### src/rtl/tm_pkg.sv
// Shared definitions for the PCM telemetry serializer: field widths,
// FSM state encoding and the odd-parity helper used at capture.
package tm_pkg;

  localparam int TAG_W  = 8;
  localparam int RTR_W  = 5;
  localparam int DATA_W = 26;
  localparam int WORD_W = TAG_W + RTR_W + DATA_W + 1;
  localparam int CNT_W  = $clog2(WORD_W + 1);

  typedef enum logic {
    TM_IDLE  = 1'b0,
    TM_SHIFT = 1'b1
  } tm_state_e;

  // Parity bit that makes the total count of ones (payload + P) odd.
  function automatic logic tm_odd_parity(input logic [WORD_W-2:0] payload);
    return ~(^payload);
  endfunction

endpackage

### src/rtl/tm_pcm_serializer_if.sv
// Load/telemetry bundle between the register side and the serializer.
// Handshake: LOAD is a one-cycle strobe with no back-pressure; a LOAD that
// cannot be held is dropped and reported on the sticky OVF flag. BIT_EN
// is a one-cycle bit-time enable. TMSYNC pulses once per word start.
interface tm_pcm_serializer_if;
  import tm_pkg::*;

  logic              LOAD;
  logic [TAG_W-1:0]  TAG;
  logic [RTR_W-1:0]  RTR;
  logic [DATA_W-1:0] DATA;
  logic              BIT_EN;
  logic              OVF_CLR;
  logic              TMD;
  logic              TMSYNC;
  logic              BUSY;
  logic              HOLD_FULL;
  logic              OVF;
  tm_state_e         state_dbg;

  modport master (
    output LOAD, TAG, RTR, DATA, BIT_EN, OVF_CLR,
    input  TMD, TMSYNC, BUSY, HOLD_FULL, OVF, state_dbg
  );

  modport slave (
    input  LOAD, TAG, RTR, DATA, BIT_EN, OVF_CLR,
    output TMD, TMSYNC, BUSY, HOLD_FULL, OVF, state_dbg
  );

endinterface

### src/rtl/tm_hold_buf.sv
// Single-entry holding register. Frames TAG/RTR/DATA with odd parity on
// capture, hands the word to the shifter on xfer, and flags dropped loads.
module tm_hold_buf
  import tm_pkg::*;
(
  input  logic              clk,
  input  logic              rst_n,
  input  logic              load,
  input  logic [TAG_W-1:0]  tag,
  input  logic [RTR_W-1:0]  rtr,
  input  logic [DATA_W-1:0] data,
  input  logic              xfer,
  input  logic              ovf_clr,
  output logic              valid,
  output logic [WORD_W-1:0] word,
  output logic              ovf
);

  logic              accept;
  logic [WORD_W-2:0] payload;

  // A load fits if the slot is empty or is being vacated this same cycle.
  always_comb begin
    payload = {tag, rtr, data};
    accept  = load & (~valid | xfer);
  end

  // Slot contents and occupancy; a new capture overrides the vacate.
  always_ff @(posedge clk or negedge rst_n) begin
    if (!rst_n) begin
      valid <= 1'b0;
      word  <= '0;
    end else if (accept) begin
      valid <= 1'b1;
      word  <= {payload, tm_odd_parity(payload)};
    end else if (xfer) begin
      valid <= 1'b0;
    end
  end

  // Sticky overrun; a drop in the same cycle as a clear keeps it set.
  always_ff @(posedge clk or negedge rst_n) begin
    if (!rst_n) begin
      ovf <= 1'b0;
    end else if (load & ~accept) begin
      ovf <= 1'b1;
    end else if (ovf_clr) begin
      ovf <= 1'b0;
    end
  end

endmodule

### src/rtl/tm_pcm_serializer.sv
// PCM telemetry serializer: takes framed words from the holding buffer and
// shifts them out MSB first, one bit per BIT_EN, reloading back-to-back
// on the final bit when another word is waiting.
module tm_pcm_serializer
  import tm_pkg::*;
(
  input  logic SIM_CLK,
  input  logic SIM_RST,
  tm_pcm_serializer_if.slave bus
);

  tm_state_e         state_q, state_d;
  logic [WORD_W-1:0] shreg_q, shreg_d;
  logic [CNT_W-1:0]  cnt_q, cnt_d;
  logic              tmd_q, tmd_d;
  logic              sync_q;
  logic              xfer;
  logic              hb_valid;
  logic [WORD_W-1:0] hb_word;
  logic              hb_ovf;

  tm_hold_buf u_hold_buf (
    .clk     (SIM_CLK),
    .rst_n   (SIM_RST),
    .load    (bus.LOAD),
    .tag     (bus.TAG),
    .rtr     (bus.RTR),
    .data    (bus.DATA),
    .xfer    (xfer),
    .ovf_clr (bus.OVF_CLR),
    .valid   (hb_valid),
    .word    (hb_word),
    .ovf     (hb_ovf)
  );

  // Next-state, shifter and transfer decode; TMD is precomputed so the
  // output pin comes straight from a flop.
  always_comb begin
    state_d = state_q;
    shreg_d = shreg_q;
    cnt_d   = cnt_q;
    xfer    = 1'b0;
    unique case (state_q)
      TM_IDLE: begin
        if (hb_valid) begin
          xfer    = 1'b1;
          shreg_d = hb_word;
          cnt_d   = CNT_W'(WORD_W);
          state_d = TM_SHIFT;
        end
      end
      TM_SHIFT: begin
        if (bus.BIT_EN) begin
          if (cnt_q == CNT_W'(1)) begin
            if (hb_valid) begin
              // Final bit done: next word starts with no gap bit.
              xfer    = 1'b1;
              shreg_d = hb_word;
              cnt_d   = CNT_W'(WORD_W);
            end else begin
              shreg_d = '0;
              cnt_d   = '0;
              state_d = TM_IDLE;
            end
          end else begin
            shreg_d = {shreg_q[WORD_W-2:0], 1'b0};
            cnt_d   = cnt_q - CNT_W'(1);
          end
        end
      end
      default: begin
        state_d = TM_IDLE;
        shreg_d = '0;
        cnt_d   = '0;
      end
    endcase
    tmd_d = (state_d == TM_SHIFT) ? shreg_d[WORD_W-1] : 1'b0;
  end

  // State, shifter, bit counter and registered outputs.
  always_ff @(posedge SIM_CLK or negedge SIM_RST) begin
    if (!SIM_RST) begin
      state_q <= TM_IDLE;
      shreg_q <= '0;
      cnt_q   <= '0;
      tmd_q   <= 1'b0;
      sync_q  <= 1'b0;
    end else begin
      state_q <= state_d;
      shreg_q <= shreg_d;
      cnt_q   <= cnt_d;
      tmd_q   <= tmd_d;
      sync_q  <= xfer;
    end
  end

  assign bus.TMD       = tmd_q;
  assign bus.TMSYNC    = sync_q;
  assign bus.BUSY      = (state_q == TM_SHIFT) | hb_valid;
  assign bus.HOLD_FULL = hb_valid;
  assign bus.OVF       = hb_ovf;
  assign bus.state_dbg = state_q;

endmodule

### src/flat_wrapper.sv
// flat-port wrapper written by rule: the top's interface ports become plain ports
module tm_pcm_serializer_flat import tm_pkg::*;
  (SIM_CLK, SIM_RST, bus_LOAD, bus_TAG, bus_RTR, bus_DATA, bus_BIT_EN, bus_OVF_CLR, bus_TMD, bus_TMSYNC, bus_BUSY, bus_HOLD_FULL, bus_OVF, bus_state_dbg);
  tm_pcm_serializer_if bus_i ();
  input  logic SIM_CLK;
  input  logic SIM_RST;
  input wire logic [$bits(bus_i.LOAD)-1:0] bus_LOAD;
  input wire logic [$bits(bus_i.TAG)-1:0] bus_TAG;
  input wire logic [$bits(bus_i.RTR)-1:0] bus_RTR;
  input wire logic [$bits(bus_i.DATA)-1:0] bus_DATA;
  input wire logic [$bits(bus_i.BIT_EN)-1:0] bus_BIT_EN;
  input wire logic [$bits(bus_i.OVF_CLR)-1:0] bus_OVF_CLR;
  output wire logic [$bits(bus_i.TMD)-1:0] bus_TMD;
  output wire logic [$bits(bus_i.TMSYNC)-1:0] bus_TMSYNC;
  output wire logic [$bits(bus_i.BUSY)-1:0] bus_BUSY;
  output wire logic [$bits(bus_i.HOLD_FULL)-1:0] bus_HOLD_FULL;
  output wire logic [$bits(bus_i.OVF)-1:0] bus_OVF;
  output wire logic [$bits(bus_i.state_dbg)-1:0] bus_state_dbg;
  assign bus_i.LOAD = bus_LOAD;
  assign bus_i.TAG = bus_TAG;
  assign bus_i.RTR = bus_RTR;
  assign bus_i.DATA = bus_DATA;
  assign bus_i.BIT_EN = bus_BIT_EN;
  assign bus_i.OVF_CLR = bus_OVF_CLR;
  assign bus_TMD = bus_i.TMD;
  assign bus_TMSYNC = bus_i.TMSYNC;
  assign bus_BUSY = bus_i.BUSY;
  assign bus_HOLD_FULL = bus_i.HOLD_FULL;
  assign bus_OVF = bus_i.OVF;
  assign bus_state_dbg = bus_i.state_dbg;
  tm_pcm_serializer u_core (.SIM_CLK(SIM_CLK), .SIM_RST(SIM_RST), .bus(bus_i));
endmodule
### config.mk
export PLATFORM = ihp-sg13g2
export DESIGN_NAME = tm_pcm_serializer_flat
export DESIGN_NICKNAME = d
export VERILOG_FILES = /design/src/rtl/tm_pkg.sv /design/src/rtl/tm_pcm_serializer_if.sv /design/src/rtl/tm_hold_buf.sv /design/src/rtl/tm_pcm_serializer.sv /design/src/flat_wrapper.sv
export SDC_FILE = /design/constraint.sdc
export NUM_CORES = 1
export LEC_CHECK = 0
export ABC_AREA = 1
export BUFFER_PORTS_ARGS = -buffer_cell sg13g2_buf_2
export CORE_ASPECT_RATIO = 2
export CORE_MARGIN = 20
export CORE_UTILIZATION = 55
export DETAILED_ROUTE_END_ITERATION = 8
export PLACE_DENSITY_LB_ADDON = 0.15
export SETUP_SLACK_MARGIN = 0.15
export SLEW_MARGIN = 15
export SYNTH_ARGS = -nofsm -noshare
export SYNTH_HDL_FRONTEND = slang
export SYNTH_SLANG_ARGS = --single-unit
### constraint.sdc
create_clock -name SIM_CLK -period 1.6 [get_ports SIM_CLK]
set_input_delay 0.08 -clock SIM_CLK [delete_from_list [all_inputs] [get_ports SIM_CLK]]
set_output_delay 0.08 -clock SIM_CLK [all_outputs]
set_load 0.02 [all_outputs]
* Yosys cells after proc, flatten, opt, wreduce, memory -nomap -nowiden
Index checks and enable logic that the tools add are counted.
** Word-level totals
- Output and inout port bits :: 6
- Input port bits :: 44
- Word-level logic and storage cells :: 47
- Register bits :: 91
** Operators by class
- $add $sub $neg :: 1
- Bitwise logic cells :: 8
- Reductions and logical operators :: 4
- Mux-type cells :: 22
- Equality and inequality tests :: 3
** Operators with widths (count)
- $mux W40 :: 4
- $pmux W40 S2 :: 1
- $reduce_xor A39 Y1 :: 1
- $mux W6 :: 4
- $pmux W6 S2 :: 1
- $mux W1 :: 10
- $eq A6 B1 Y1 const B :: 1
- $sub A6 B1 Y6 const B :: 1
- $ne A2 B2 Y1 const B :: 2
- $not A1 Y1 :: 4
- $pmux W1 S2 :: 2
- $reduce_bool A2 Y1 :: 2
- $and A1 B1 Y1 :: 2
- $or A1 B1 Y1 :: 2
- $reduce_and A2 Y1 :: 1

* Logic depth before layout (Yosys ltp)
Gate-level depths: netlist (run 1).
- Depth after elaboration :: 9
- Depth in mapped cells :: 12
- Depth with buffers taken out :: 12

* Cells and area by module
From an unflattened synthesis (run 1), not the netlist that was laid out.
** Second synthesis, totals
- Cells, all modules :: 436
- Area total of the unflattened synthesis :: 8054.0 um^2
** Modules (own cells, without submodules)
- tm_pcm_serializer :: cells an instance 269, seq. area each 2400.5 um^2, area an instance 4321.7 um^2, times used 1
- tm_hold_buf :: cells an instance 167, seq. area each 2057.5 um^2, area an instance 3732.2 um^2, times used 1

* Worst setup path after synthesis (run 1)
OpenSTA, ideal clock, no wires.
- Path type :: flip-flop to flip-flop
- Start point :: register u_core.u_hold_buf.valid
- End point :: register u_core.cnt_q[4]
- Path slack :: 494 ps
- Buffers on the path :: 1
- Clock period less this slack :: 1106 ps
- Library setup time :: 124 ps
- Arrival :: 982 ps
- Stages on the path, launching flop included :: 7
- Required time :: 1476 ps
- Cell sequence :: dfrbpq_1 > inv_1 > nand2_1 > nand2_1 > inv_1 > buf_1 > o21ai_1
** On the way
- Word-level cells in the longest chain between the ends :: 2
** Ends and longest elaborated chain
- start, declared :: RTL line tm_hold_buf.sv:14 : output logic valid,
- start signal, assigned :: RTL line tm_hold_buf.sv:31 : valid <= 1'b0;
- start signal, assigned :: RTL line tm_hold_buf.sv:34 : valid <= 1'b1;
- start signal, assigned :: RTL line tm_hold_buf.sv:37 : valid <= 1'b0;
- $ne A2 B2 Y1 (no line)
- $reduce_and A2 Y1 (no line)
- end signal, assigned :: RTL line tm_pcm_serializer.sv:91 : cnt_q <= cnt_d;
- end, declared :: RTL line tm_pcm_serializer.sv:14 : logic [CNT_W-1:0] cnt_q, cnt_d;
Every way passes these cells.
A chain may end at the register's enable or synchronous reset.

* Worst setup path after layout (run 1)
- Start point :: register u_core.cnt_q[1]
- End point :: register u_core.u_hold_buf.word[1]
** On the way
- Word-level cells in the longest chain between the ends :: 6
** Ends and longest elaborated chain
- $eq A6 B1 Y1 :: RTL line tm_pcm_serializer.sv:54 : if (cnt_q == CNT_W'(1)) begin
- $mux W1 :: RTL line tm_pcm_serializer.sv:54
- $mux W1 :: RTL line tm_pcm_serializer.sv:53 : if (bus.BIT_EN) begin
- $pmux W1 S2 :: RTL line tm_pcm_serializer.sv:43 : unique case (state_q)
- $or A1 B1 Y1 :: RTL line tm_hold_buf.sv:25 : accept = load & (~valid | xfer);
- $and A1 B1 Y1 :: RTL line tm_hold_buf.sv:25
- end signal, assigned :: RTL line tm_hold_buf.sv:35 : word <= {payload, tm_odd_parity(payload)};
- end, declared :: RTL line tm_hold_buf.sv:15 : output logic [WORD_W-1:0] word,
Every way passes these cells.

==> results of run 1 <==
## layout make-up
type	instances	area [sq um]	share of cell area, %
flip-flops and latches	91	4460	46.0
multi-input cells	230	2710	28.0
clock buffers	17	749	7.74
inverters	55	299	3.09
clock inverters	5	27.2	0.281
repair buffers	133	1440	14.9
## power breakdown
group	switching, W	internal, W	total, W
Sequential	0.000359	0.00441	0.00477
Combinational	0.000507	0.000618	0.00112
Clock	0.000671	0.00150	0.00218
Total	0.00154	0.00653	0.00807
## final timing paths
check	cells after the start	slack, ps	end
max	9	280	u_core.u_hold_buf.word[1]$_DFFE_PN0P_
min	2	9	u_core.u_hold_buf.word[30]$_DFFE_PN0P_
max reg2reg	9	280	u_core.u_hold_buf.word[1]$_DFFE_PN0P_
min reg2reg	2	290	u_core.u_hold_buf.word[33]$_DFFE_PN0P_
max in group asynchronous	4	710	u_core.shreg_q[8]$_DFFE_PN0P_
min in group asynchronous	2	340	u_core.u_hold_buf.word[12]$_DFFE_PN0P_
## layer usage
metal	vias up	GRT usage [%]
Metal1	1670	-
Metal2	1417	22.7
Metal3	65	9.90
Metal4	0	0
Metal5	-	0
## metrics by stage
step           setup slack (ps)  area (sq um)  total power (W)  utilization (%)
2_1_floorplan               494          7650          0.00547                -
6_report                    285          9690          0.00807             71.8
3_5_place_dp                250          8240          0.00586             61.1
5_1_grt                     150          9690          0.00839             71.8
3_3_place_gp                299          8240          0.00579             61.1
4_1_cts                     207          9640          0.00811             71.4
## cells in the mapped netlist
cell type   n
xor2_1     10
buf_1       7
nand3_1     7
o21ai_1    50
nor3_2      1
a22oi_1    41
mux2_1     38
buf_8       4
xnor2_1    36
nand4_1     1
dfrbpq_1   91
buf_2       5
nor3_1      1
and2_1      1
nand2b_1    1
nor2_1      4
inv_1      55
nand2_2     4
nand2_1    34
nand3b_1    1
## cells in the final DEF (no fill, tap or decap), drive strengths merged
master,Yosys,final
dfrbpq,91,91
xnor2,36,36
and2,1,1
inv,55,60
nand2b,1,1
nor3,2,2
xor2,10,10
nand4,1,1
nand2,38,38
o21ai,50,50
buf,16,110
nor2,4,4
nand3,7,7
mux2,38,38
dlygate4sd3,0,40
nand3b,1,1
a22oi,41,41
## cells by family (layout without fill, tap and decap cells)
kind of cell           after synthesis  in the layout  synth area share, %
AND/OR/NAND/NOR                     55             55                 5.88
AO/OA/AOI/OAI                       91             91                 11.7
buffers and inverters               71            210                 6.40
multiplexers                        38             38                 9.01
flip-flops                          91             91                 58.2
XOR/XNOR                            46             46                 8.72
## flip-flops by register name, indices dropped and copies added, names as in the netlist
register                 flops
u_core.u_hold_buf.word      40
u_core.u_hold_buf.ovf        1
u_core.cnt_q                 6
u_core.u_hold_buf.valid      1
u_core.bus.state_dbg         1
u_core.shreg_q              40
u_core.bus.TMD               1
u_core.bus.TMSYNC            1
## worst max-delay path: cells and delay by family, from the launching register on
kind | cells | cell delay [ps]
muxes | 1 | 160
and+or+nand+nor | 6 | 570
buffers and inverters | 2 | 270
DFF | 1 | 200
## timing repair
item | 4_1_cts | 5_1_grt
resized for setup | 0 | 2
setup buffers | 0 | 1
hold buffers | 38 | 2
endpoints found under the hold margin | 38 | 2
endpoints found under the setup margin | 0 | 17
==> impl_metrics.toml, run 1 <==
[worst_setup_path]
crit_path_start_kind = "register"
critPathLaunch = "u_core.cnt_q[1]$_DFFE_PN0P_"
end_kind = "register"
crit_top_cell = "nand2_2"
slowest_delay_ps = 200
r2r_start = "u_core.cnt_q[1]$_DFFE_PN0P_"
slowest_stage = "dfrbpq_1"
crit_type = "reg2reg"
cp.required_ps = 1780
cp_cell_sequence = "nor3_2 > nand4_1 > nand2_2 > nand2_2 > nand2_2 > nand2_2 > buf_1 > buf_1 > mux2_1"
path_max_fanout = 6
crit_arrival_ps = 1490

[drt]
drc_errors = 0
final_antenna_net_count = 0
drt_pass1_iterations = 4
wire_per_inst_microns = 25.4
wl_metal2_mm = 8.25
vias_per_cell = 5.94
routed_wirelength_mm = 13.5
maxUsedRoutingLayer = "Metal4"
metal4_length_microns = 379
num_vias = 3152
metal3_length_mm = 4.84
drtIter0Drc = 127

[run]
cap_violations = 0

[yosys]
yosys-top-cells-area = "dfrbpq_1 58%, mux2_1 9.0%, xnor2_1 6.8%"
yosysTopAreaCell = "dfrbpq_1"
ys_seq_elements = 91
yosysTopAreaCellShare_pct = 58.2
synth_fp_nets = 436
synthCells = 392
seq_area_frac_synth_pct = 58.2
ys_warn_count = 1
synth.distinct_cells = 20
syn_area_sq_mm = 0.00765
post_synth.cell_area_avg_sq_um = 19.5

[power_and_ir_drop]
p_leak_nw = 320
power_density_mw_per_mm2 = 833
ir_worst_vdd_v = 0.00809

[die]
ios = 50
die_y_microns = 207
start_util_pct = 56.7
core_sq_mm = 0.0135
die_w_microns = 123
die_area_sq_mm = 0.0255
num_rows = 43
taps = 0

[clock_tree]
clk_latency_ps = 300
clockRootBuffer = "buf_8"
cts_max_level = 4
cts_buffers = 17
clk_pin_slew_ps = 30
clock_sinks = 91
clock_path_buffers = 2
cts_tree = "built"

[layout]
final_cells = 531
n_antenna_cell = 0
nFillCells = 567
layout.nets = 572
layout-drive-gt1-share_pct = 14.5
syn2layout_area_growth_pct = 26.5

[grt]
grt_use_total_pct = 7.70
grt_max_degree = 17
first_global_vias = 3293
grt_pass1_wl_mm = 21.3
antenna_found_initial = 0
overflow = 0

[timing]
tns_ps = 0
drv_fanout = 1
hold_viol_final = 0
tightestPinTransition_ps = 248
relSlewSlack_pct = 90.1
skew_ps = 9.15
slew_viol_final = 0
fmax_mhz = 760
fin_crit_ps = 1320
rsz0062_at_grt = "no"
hold_ws_ps = 9.43
fin_crit_sh_pct = 82.2
setup_viol = 0

[place]
hpwl_mm = 10.3
place_congestion = 0.515
dp.cells = 468
port_buffers = 49

[worst_hold_path]
min_path_type = "in2reg"
hold_start = "bus_RTR[3]"

[status]
outcome = "finished with violations"
violations = "fanout limit"
No activity file was read; power rests on OpenSTA's default activity.
==> run 2, diff against run 1 <==
==> constraint.sdc (replaced) <==
create_clock -name SIM_CLK -period 1.3 [get_ports SIM_CLK]
set_input_delay 0.065 -clock SIM_CLK [delete_from_list [all_inputs] [get_ports SIM_CLK]]
set_output_delay 0.065 -clock SIM_CLK [all_outputs]
set_load 0.02 [all_outputs]
==> run 2 against run 1 <==
Clock skew fell by 1.8 ps. Largest cell class unchanged. Total power rose by 25%. Register-to-register slack got worse by 130 ps. Sequential share of layout area fell by 2.6 points. Die area did not move. Cell area rose by 6.2%. Final cell count rose by 4.9%. Count of clock-buffer cells in the layout did not move. The flow still finishes with violations (fanout limit). Maximum frequency rose by 15%.
==> impl_metrics.toml, run 2 (synthesis results as in run 1) <==
[status]
outcome = "finished with violations"
violations = "fanout limit"

[place]
hpwl_mm = 9.87
place_congestion = 0.516
port_buffers = 49

[layout]
mostFrequentLayoutCell = "dfrbpq_1"
top_regs = "u_core.shreg_q x40, u_core.u_hold_buf.word x40, u_core.cnt_q x6"
layout.nets = 598
seqCellArea_sq_mm = 0.00446
layout_common_cells = "88 x dfrbpq_1, 58 x inv_1, 57 x buf_2"
n_antenna_cell = 0
syn2layout_area_growth_pct = 34.4
layout-drive-gt1-share_pct = 20.3
nFillCells = 520
multi_input_area_sq_mm = 0.00273

[die]
die_area_sq_mm = 0.0255
die_y_microns = 207
start_util_pct = 56.7
die_w_microns = 123
num_rows = 43
taps = 0
core_sq_mm = 0.0135
ios = 50

[drt]
drtIter0Drc = 157
num_vias = 3270
drc_errors = 0
vias_per_cell = 5.87
final_antenna_net_count = 0
drt_pass1_iterations = 4
metal3_length_mm = 5.05
routed_wirelength_mm = 14.2
wl_metal2_mm = 8.79
wire_per_inst_microns = 25.5
metal4_length_microns = 328

[timing]
hold_viol_final = 0
fin_crit_ps = 1150
slew_viol_final = 0
relSlewSlack_pct = 90.4
fmax_mhz = 872
skew_ps = 7.37
tightestPinTransition_ps = 242
tns_ps = 0
setup_viol = 0
rsz0062_at_grt = "yes"
fin_crit_sh_pct = 88.2
drv_fanout = 1

[clock_tree]
clk_pin_slew_ps = 30
clock_sinks = 91
clk_latency_ps = 300
clockRootBuffer = "buf_8"
clock_path_buffers = 2
cts_tree = "built"
cts_buffers = 17
cts_max_level = 4

[worst_setup_path]
crit_family = "simple AND/OR/NAND/NOR gates"
crit_buf_inv = 2
path_max_fanout = 7
crit_top_cell = "nand2_2"
cp.required_ps = 1480
crit_arrival_ps = 1320
crit_path_start_kind = "register"
slowest_delay_ps = 190
cp_cell_sequence = "nor3_2 > nand4_1 > nand2_2 > nand2_2 > nand2_2 > nand2_2 > buf_8 > buf_4 > mux2_1"
crit_type = "reg2reg"
slowest_stage = "dfrbpq_2"
end_kind = "register"
r2r_start = "u_core.cnt_q[4]$_DFFE_PN0P_"
critPathLaunch = "u_core.cnt_q[4]$_DFFE_PN0P_"

[grt]
first_global_vias = 3331
overflow = 0
antenna_found_initial = 0
grt_pass1_wl_mm = 21.5
grt_use_total_pct = 7.75
grt_max_degree = 17

[power_and_ir_drop]
power_density_mw_per_mm2 = 978
finalPower_w = 0.0101
p_leak_nw = 301
ir_worst_vdd_v = 0.0113

[worst_hold_path]
min_path_type = "in2async"

[run]
cap_violations = 0
run 2: layout make-up:
type / count / area share, %
inverters: 55 / 2.94
repair buffers: 159 / 19.6
flip-flops and latches: 91 / 43.4
clock buffers: 17 / 7.28
clock inverters: 5 / 0.265
multi-input cells: 230 / 26.6
run 2: timing repair:
item	4_1_cts	5_1_grt
setup buffers	3	18
setup endpoints to repair	71	78
endpoints found under the hold margin	42	0
hold buffers	42	0
gates resized for setup	11	45
cloned	0	0
pin swaps	0	21
run 2: layer usage:
metal / global-route usage [%] / share of wire (%) / up-vias
Metal1: - / - / 1726
Metal2: 22.7 / 62 / 1476
Metal3: 10.1 / 36 / 66
Metal4: 0.0565 / 2.3 / 2
Metal5: 0 / 0.13 / -
run 2: power by group:
| part | switching, W | internal, W |
|---|---|---|
| combinational | 0.000681 | 0.000845 |
| sequential | 0.000425 | 0.00543 |
| clock | 0.000827 | 0.00185 |
| total | 0.00193 | 0.00813 |
run 2: path summary, 6_finish.rpt:
| path | end | slack, ps | cells after the start |
|---|---|---|---|
| min | u_core.u_hold_buf.word[12]$_DFFE_PN0P_ | 20 | 1 |
| max | u_core.u_hold_buf.word[15]$_DFFE_PN0P_ | 150 | 9 |
| max reg2reg | u_core.u_hold_buf.word[15]$_DFFE_PN0P_ | 150 | 9 |
| min in group SIM_CLK | u_core.u_hold_buf.word[12]$_DFFE_PN0P_ | 170 | 3 |
| min reg2reg | u_core.shreg_q[33]$_DFFE_PN0P_ | 300 | 2 |
| max in group asynchronous | u_core.shreg_q[38]$_DFFE_PN0P_ | 820 | 3 |
run 2: metrics by stage:
stage | cell area, sq um | worst slack [ps] | utilization (%) | cells | hold WS [ps]
floorplan | 7650 | 194 | - | 392 | 162
global placement | 8370 | 85.2 | 62.0 | 472 | 258
detailed placement | 8370 | 54.0 | 62.0 | 472 | 263
CTS | 9900 | 141 | 73.4 | 539 | 6.14
global route | 10300 | 40.4 | 76.2 | 557 | 6.15
finish | 10300 | 154 | 76.2 | 557 | 23.3
run 2: worst reg2reg max path: stages (launching register included):
cell and delay [ps]:
dfrbpq_2 190, nor3_2 90, nand4_1 140, nand2_2 70, nand2_2 70, nand2_2 50
nand2_2 80, buf_8 110, buf_4 90, mux2_1 130
==> run 3, diff against run 2 <==
--- a/config.mk
+++ b/config.mk
@@ -5,7 +5,6 @@
 export SDC_FILE = /design/constraint.sdc
 export NUM_CORES = 1
 export LEC_CHECK = 0
-export ABC_AREA = 1
 export BUFFER_PORTS_ARGS = -buffer_cell sg13g2_buf_2
 export CORE_ASPECT_RATIO = 2
 export CORE_MARGIN = 20
==> run 3 against run 2 <==
The flow still finishes with violations (fanout limit). Final cell count is 4.1% lower. Total power is 7.1% lower. Sequential share of layout area shrank 0.32 points. Critical path depth is 3 higher. Flip-flop and latch count unchanged. Critical path type unchanged. Largest cell class unchanged.
==> impl_metrics.toml, run 3 <==
[die]
taps = 0
die_y_microns = 205
start_util_pct = 56.4
die_area_sq_mm = 0.0252
ios = 50
core_sq_mm = 0.0133
die_w_microns = 123
num_rows = 43

[timing]
hold_ws_ps = 63.8
fmax_mhz = 770
drv_fanout = 1
fin_crit_ps = 1300
fin_crit_sh_pct = 99.9
setup_viol = 0
rsz0062_at_grt = "yes"
tightestPinTransition_ps = 222
skew_ps = 7.28
slew_viol_final = 0
hold_viol_final = 0
relSlewSlack_pct = 91.1

[power_and_ir_drop]
p_leak_nw = 297
ir_worst_vdd_v = 0.00993
power_density_mw_per_mm2 = 903

[grt]
overflow = 0
grt_max_degree = 17
busiest_layer = "Metal2"
grt_pass1_wl_mm = 22.5
grt_use_total_pct = 8.18
use_metal4_pct = 0.473
use_metal3_pct = 10.5
first_global_vias = 3397
antenna_found_initial = 0
grtUsagemetal2_pct = 23.7

[place]
hpwl_mm = 10.3
dp.cells = 444
port_buffers = 49
place_congestion = 0.516

[clock_tree]
cts_max_level = 4
clk_latency_ps = 300
cts_buffers = 17
clock_sinks = 91
cts_tree = "built"
clk_pin_slew_ps = 30
clock_path_buffers = 2
clockRootBuffer = "buf_8"

[yosys]
post_synth.cell_area_avg_sq_um = 21.1
seq_area_frac_synth_pct = 59.2
syn_area_sq_mm = 0.00753
yosysTopAreaCell = "dfrbpq_1"
synth_common_cells = "91 x dfrbpq_1, 42 x nor2_1, 40 x a22oi_1, 39 x a21oi_1, 39 x mux2_1"
synth.distinct_cells = 28
yosysTopAreaCellShare_pct = 59.2
synth_flop_cell = "dfrbpq_1"
ys_seq_elements = 91
ys_warn_count = 1
synth_fp_nets = 401
synth.most_common_cell = "dfrbpq_1"
yosys-top-cells-area = "dfrbpq_1 59%, mux2_1 9.4%, xnor2_1 6.4%"
synthCells = 357

[layout]
mostFrequentLayoutCell = "dfrbpq_1"
layout_common_cells = "90 x dfrbpq_1, 63 x buf_2, 47 x buf_1"
layout-drive-gt1-share_pct = 21.3
syn2layout_area_growth_pct = 37.6
layout.nets = 575
final_cells = 534
postLayoutCoreUtil_pct = 77.6
top_regs = "u_core.shreg_q x40, u_core.u_hold_buf.word x40, u_core.cnt_q x6"
n_antenna_cell = 0

[drt]
num_vias = 3249
drt_pass1_iterations = 4
drtIter0Drc = 178
final_antenna_net_count = 0
drc_errors = 0
vias_per_cell = 6.08
routed_wirelength_mm = 14.6
wire_per_inst_microns = 27.3

[worst_setup_path]
r2r_slack_ps = 0.9
crit_buf_inv = 7
crit_top_cell = "buf_1"
end_kind = "register"
crit_arrival_ps = 1480
cp_cell_sequence = "nor4_2 > buf_1 > and2_2 > a21oi_2 > nand2_2 > buf_1 > buf_1 > buf_1 > buf_1 > buf_1 > buf_2 > o21ai_1"
slowest_stage = "dfrbpq_2"
slowest_delay_ps = 190
crit_type = "reg2reg"
cp.required_ps = 1480
path_max_fanout = 3
crit_path_start_kind = "register"
crit_family = "buffers and inverters"

[run]
cap_violations = 0

[status]
violations = "fanout limit"
outcome = "finished with violations"

[worst_hold_path]
min_path_type = "in2reg"
run 3: cell types whose count changed in the layout (fill, tap and decap cells not counted), sizes merged, moves of 3 or more:
cell / change
nand2b: +3
nand3: -5
inv: -51
buf: +16
nor2: +39
dlygate4sd3: +11
nand2: -27
xnor2: -3
o21ai: -42
dlygate4sd2: -11
a21oi: +40
run 3: report_power, final:
part / switching (W) / internal [W]
clock network: 0.000827 / 0.00185
registers: 0.000361 / 0.00493
logic: 0.000543 / 0.000840
total: 0.00173 / 0.00762
run 3: cell families after synthesis:
| kind of cell | Yosys count | share of synthesized area (%) |
|---|---|---|
| compound gates | 90 | 12.0 |
| xor+xnor | 41 | 7.91 |
| simple gates | 72 | 7.88 |
| buf+inv | 24 | 3.57 |
| mux | 39 | 9.40 |
| flops | 91 | 59.2 |
run 3: final timing paths:
| path | start | cells past startpoint | to |
|---|---|---|---|
| setup / recovery | u_core.cnt_q[2]$_DFFE_PN0P_ | 12 | u_core.u_hold_buf.ovf$_DFFE_PN0P_ |
| hold / removal | bus_BIT_EN | 4 | u_core.bus.TMD$_DFF_PN0_ |
| setup reg to reg | u_core.cnt_q[2]$_DFFE_PN0P_ | 12 | u_core.u_hold_buf.ovf$_DFFE_PN0P_ |
| hold reg to reg | u_core.u_hold_buf.word[0]$_DFFE_PN0P_ | 2 | u_core.u_hold_buf.word[0]$_DFFE_PN0P_ |
| max in group asynchronous | SIM_RST | 4 | u_core.u_hold_buf.word[1]$_DFFE_PN0P_ |
| min in group asynchronous | SIM_RST | 2 | u_core.u_hold_buf.word[9]$_DFFE_PN0P_ |
run 3: layer usage:
layer,vias up,wire [microns]
Metal3,79,5340
Metal4,0,617
Metal5,-,0
Metal1,1682,-
Metal2,1488,8630
run 3: cell type report:
class,count,area [sq um]
clock buffer,17,749
sequential,91,4460
fill,475,2980
inverter,4,21.8
clock inverter,5,27.2
timing repair buffer,175,2280
multi-input combinational,242,2820
run 3: timing repair:
action / in CTS / in global routing
hold buffers: 41 / 1
resized for setup: 26 / 30
pin swaps: 37 / 28
cloned: 0 / 0
endpoints found under the hold margin: 41 / 2
setup endpoints to repair: 69 / 85
setup buffers: 19 / 7
run 3: worst min-delay path: stages:
cell and delay (ps):
buf_2 90, nor3_1 60, a221oi_1 60, a21oi_1 40
run 3: per-stage QoR:
stage	instance area [sq um]	worst slack, ps	TNS, ps	total power (W)
2_1_floorplan	7530	173	0	0.00600
4_1_cts	10000	110	0	0.00929
6_report	10400	0.913	0	0.00935
3_3_place_gp	8230	79.0	0	0.00639
3_5_place_dp	8230	49.3	0	0.00644
5_1_grt	10400	-109	-3740	0.00969
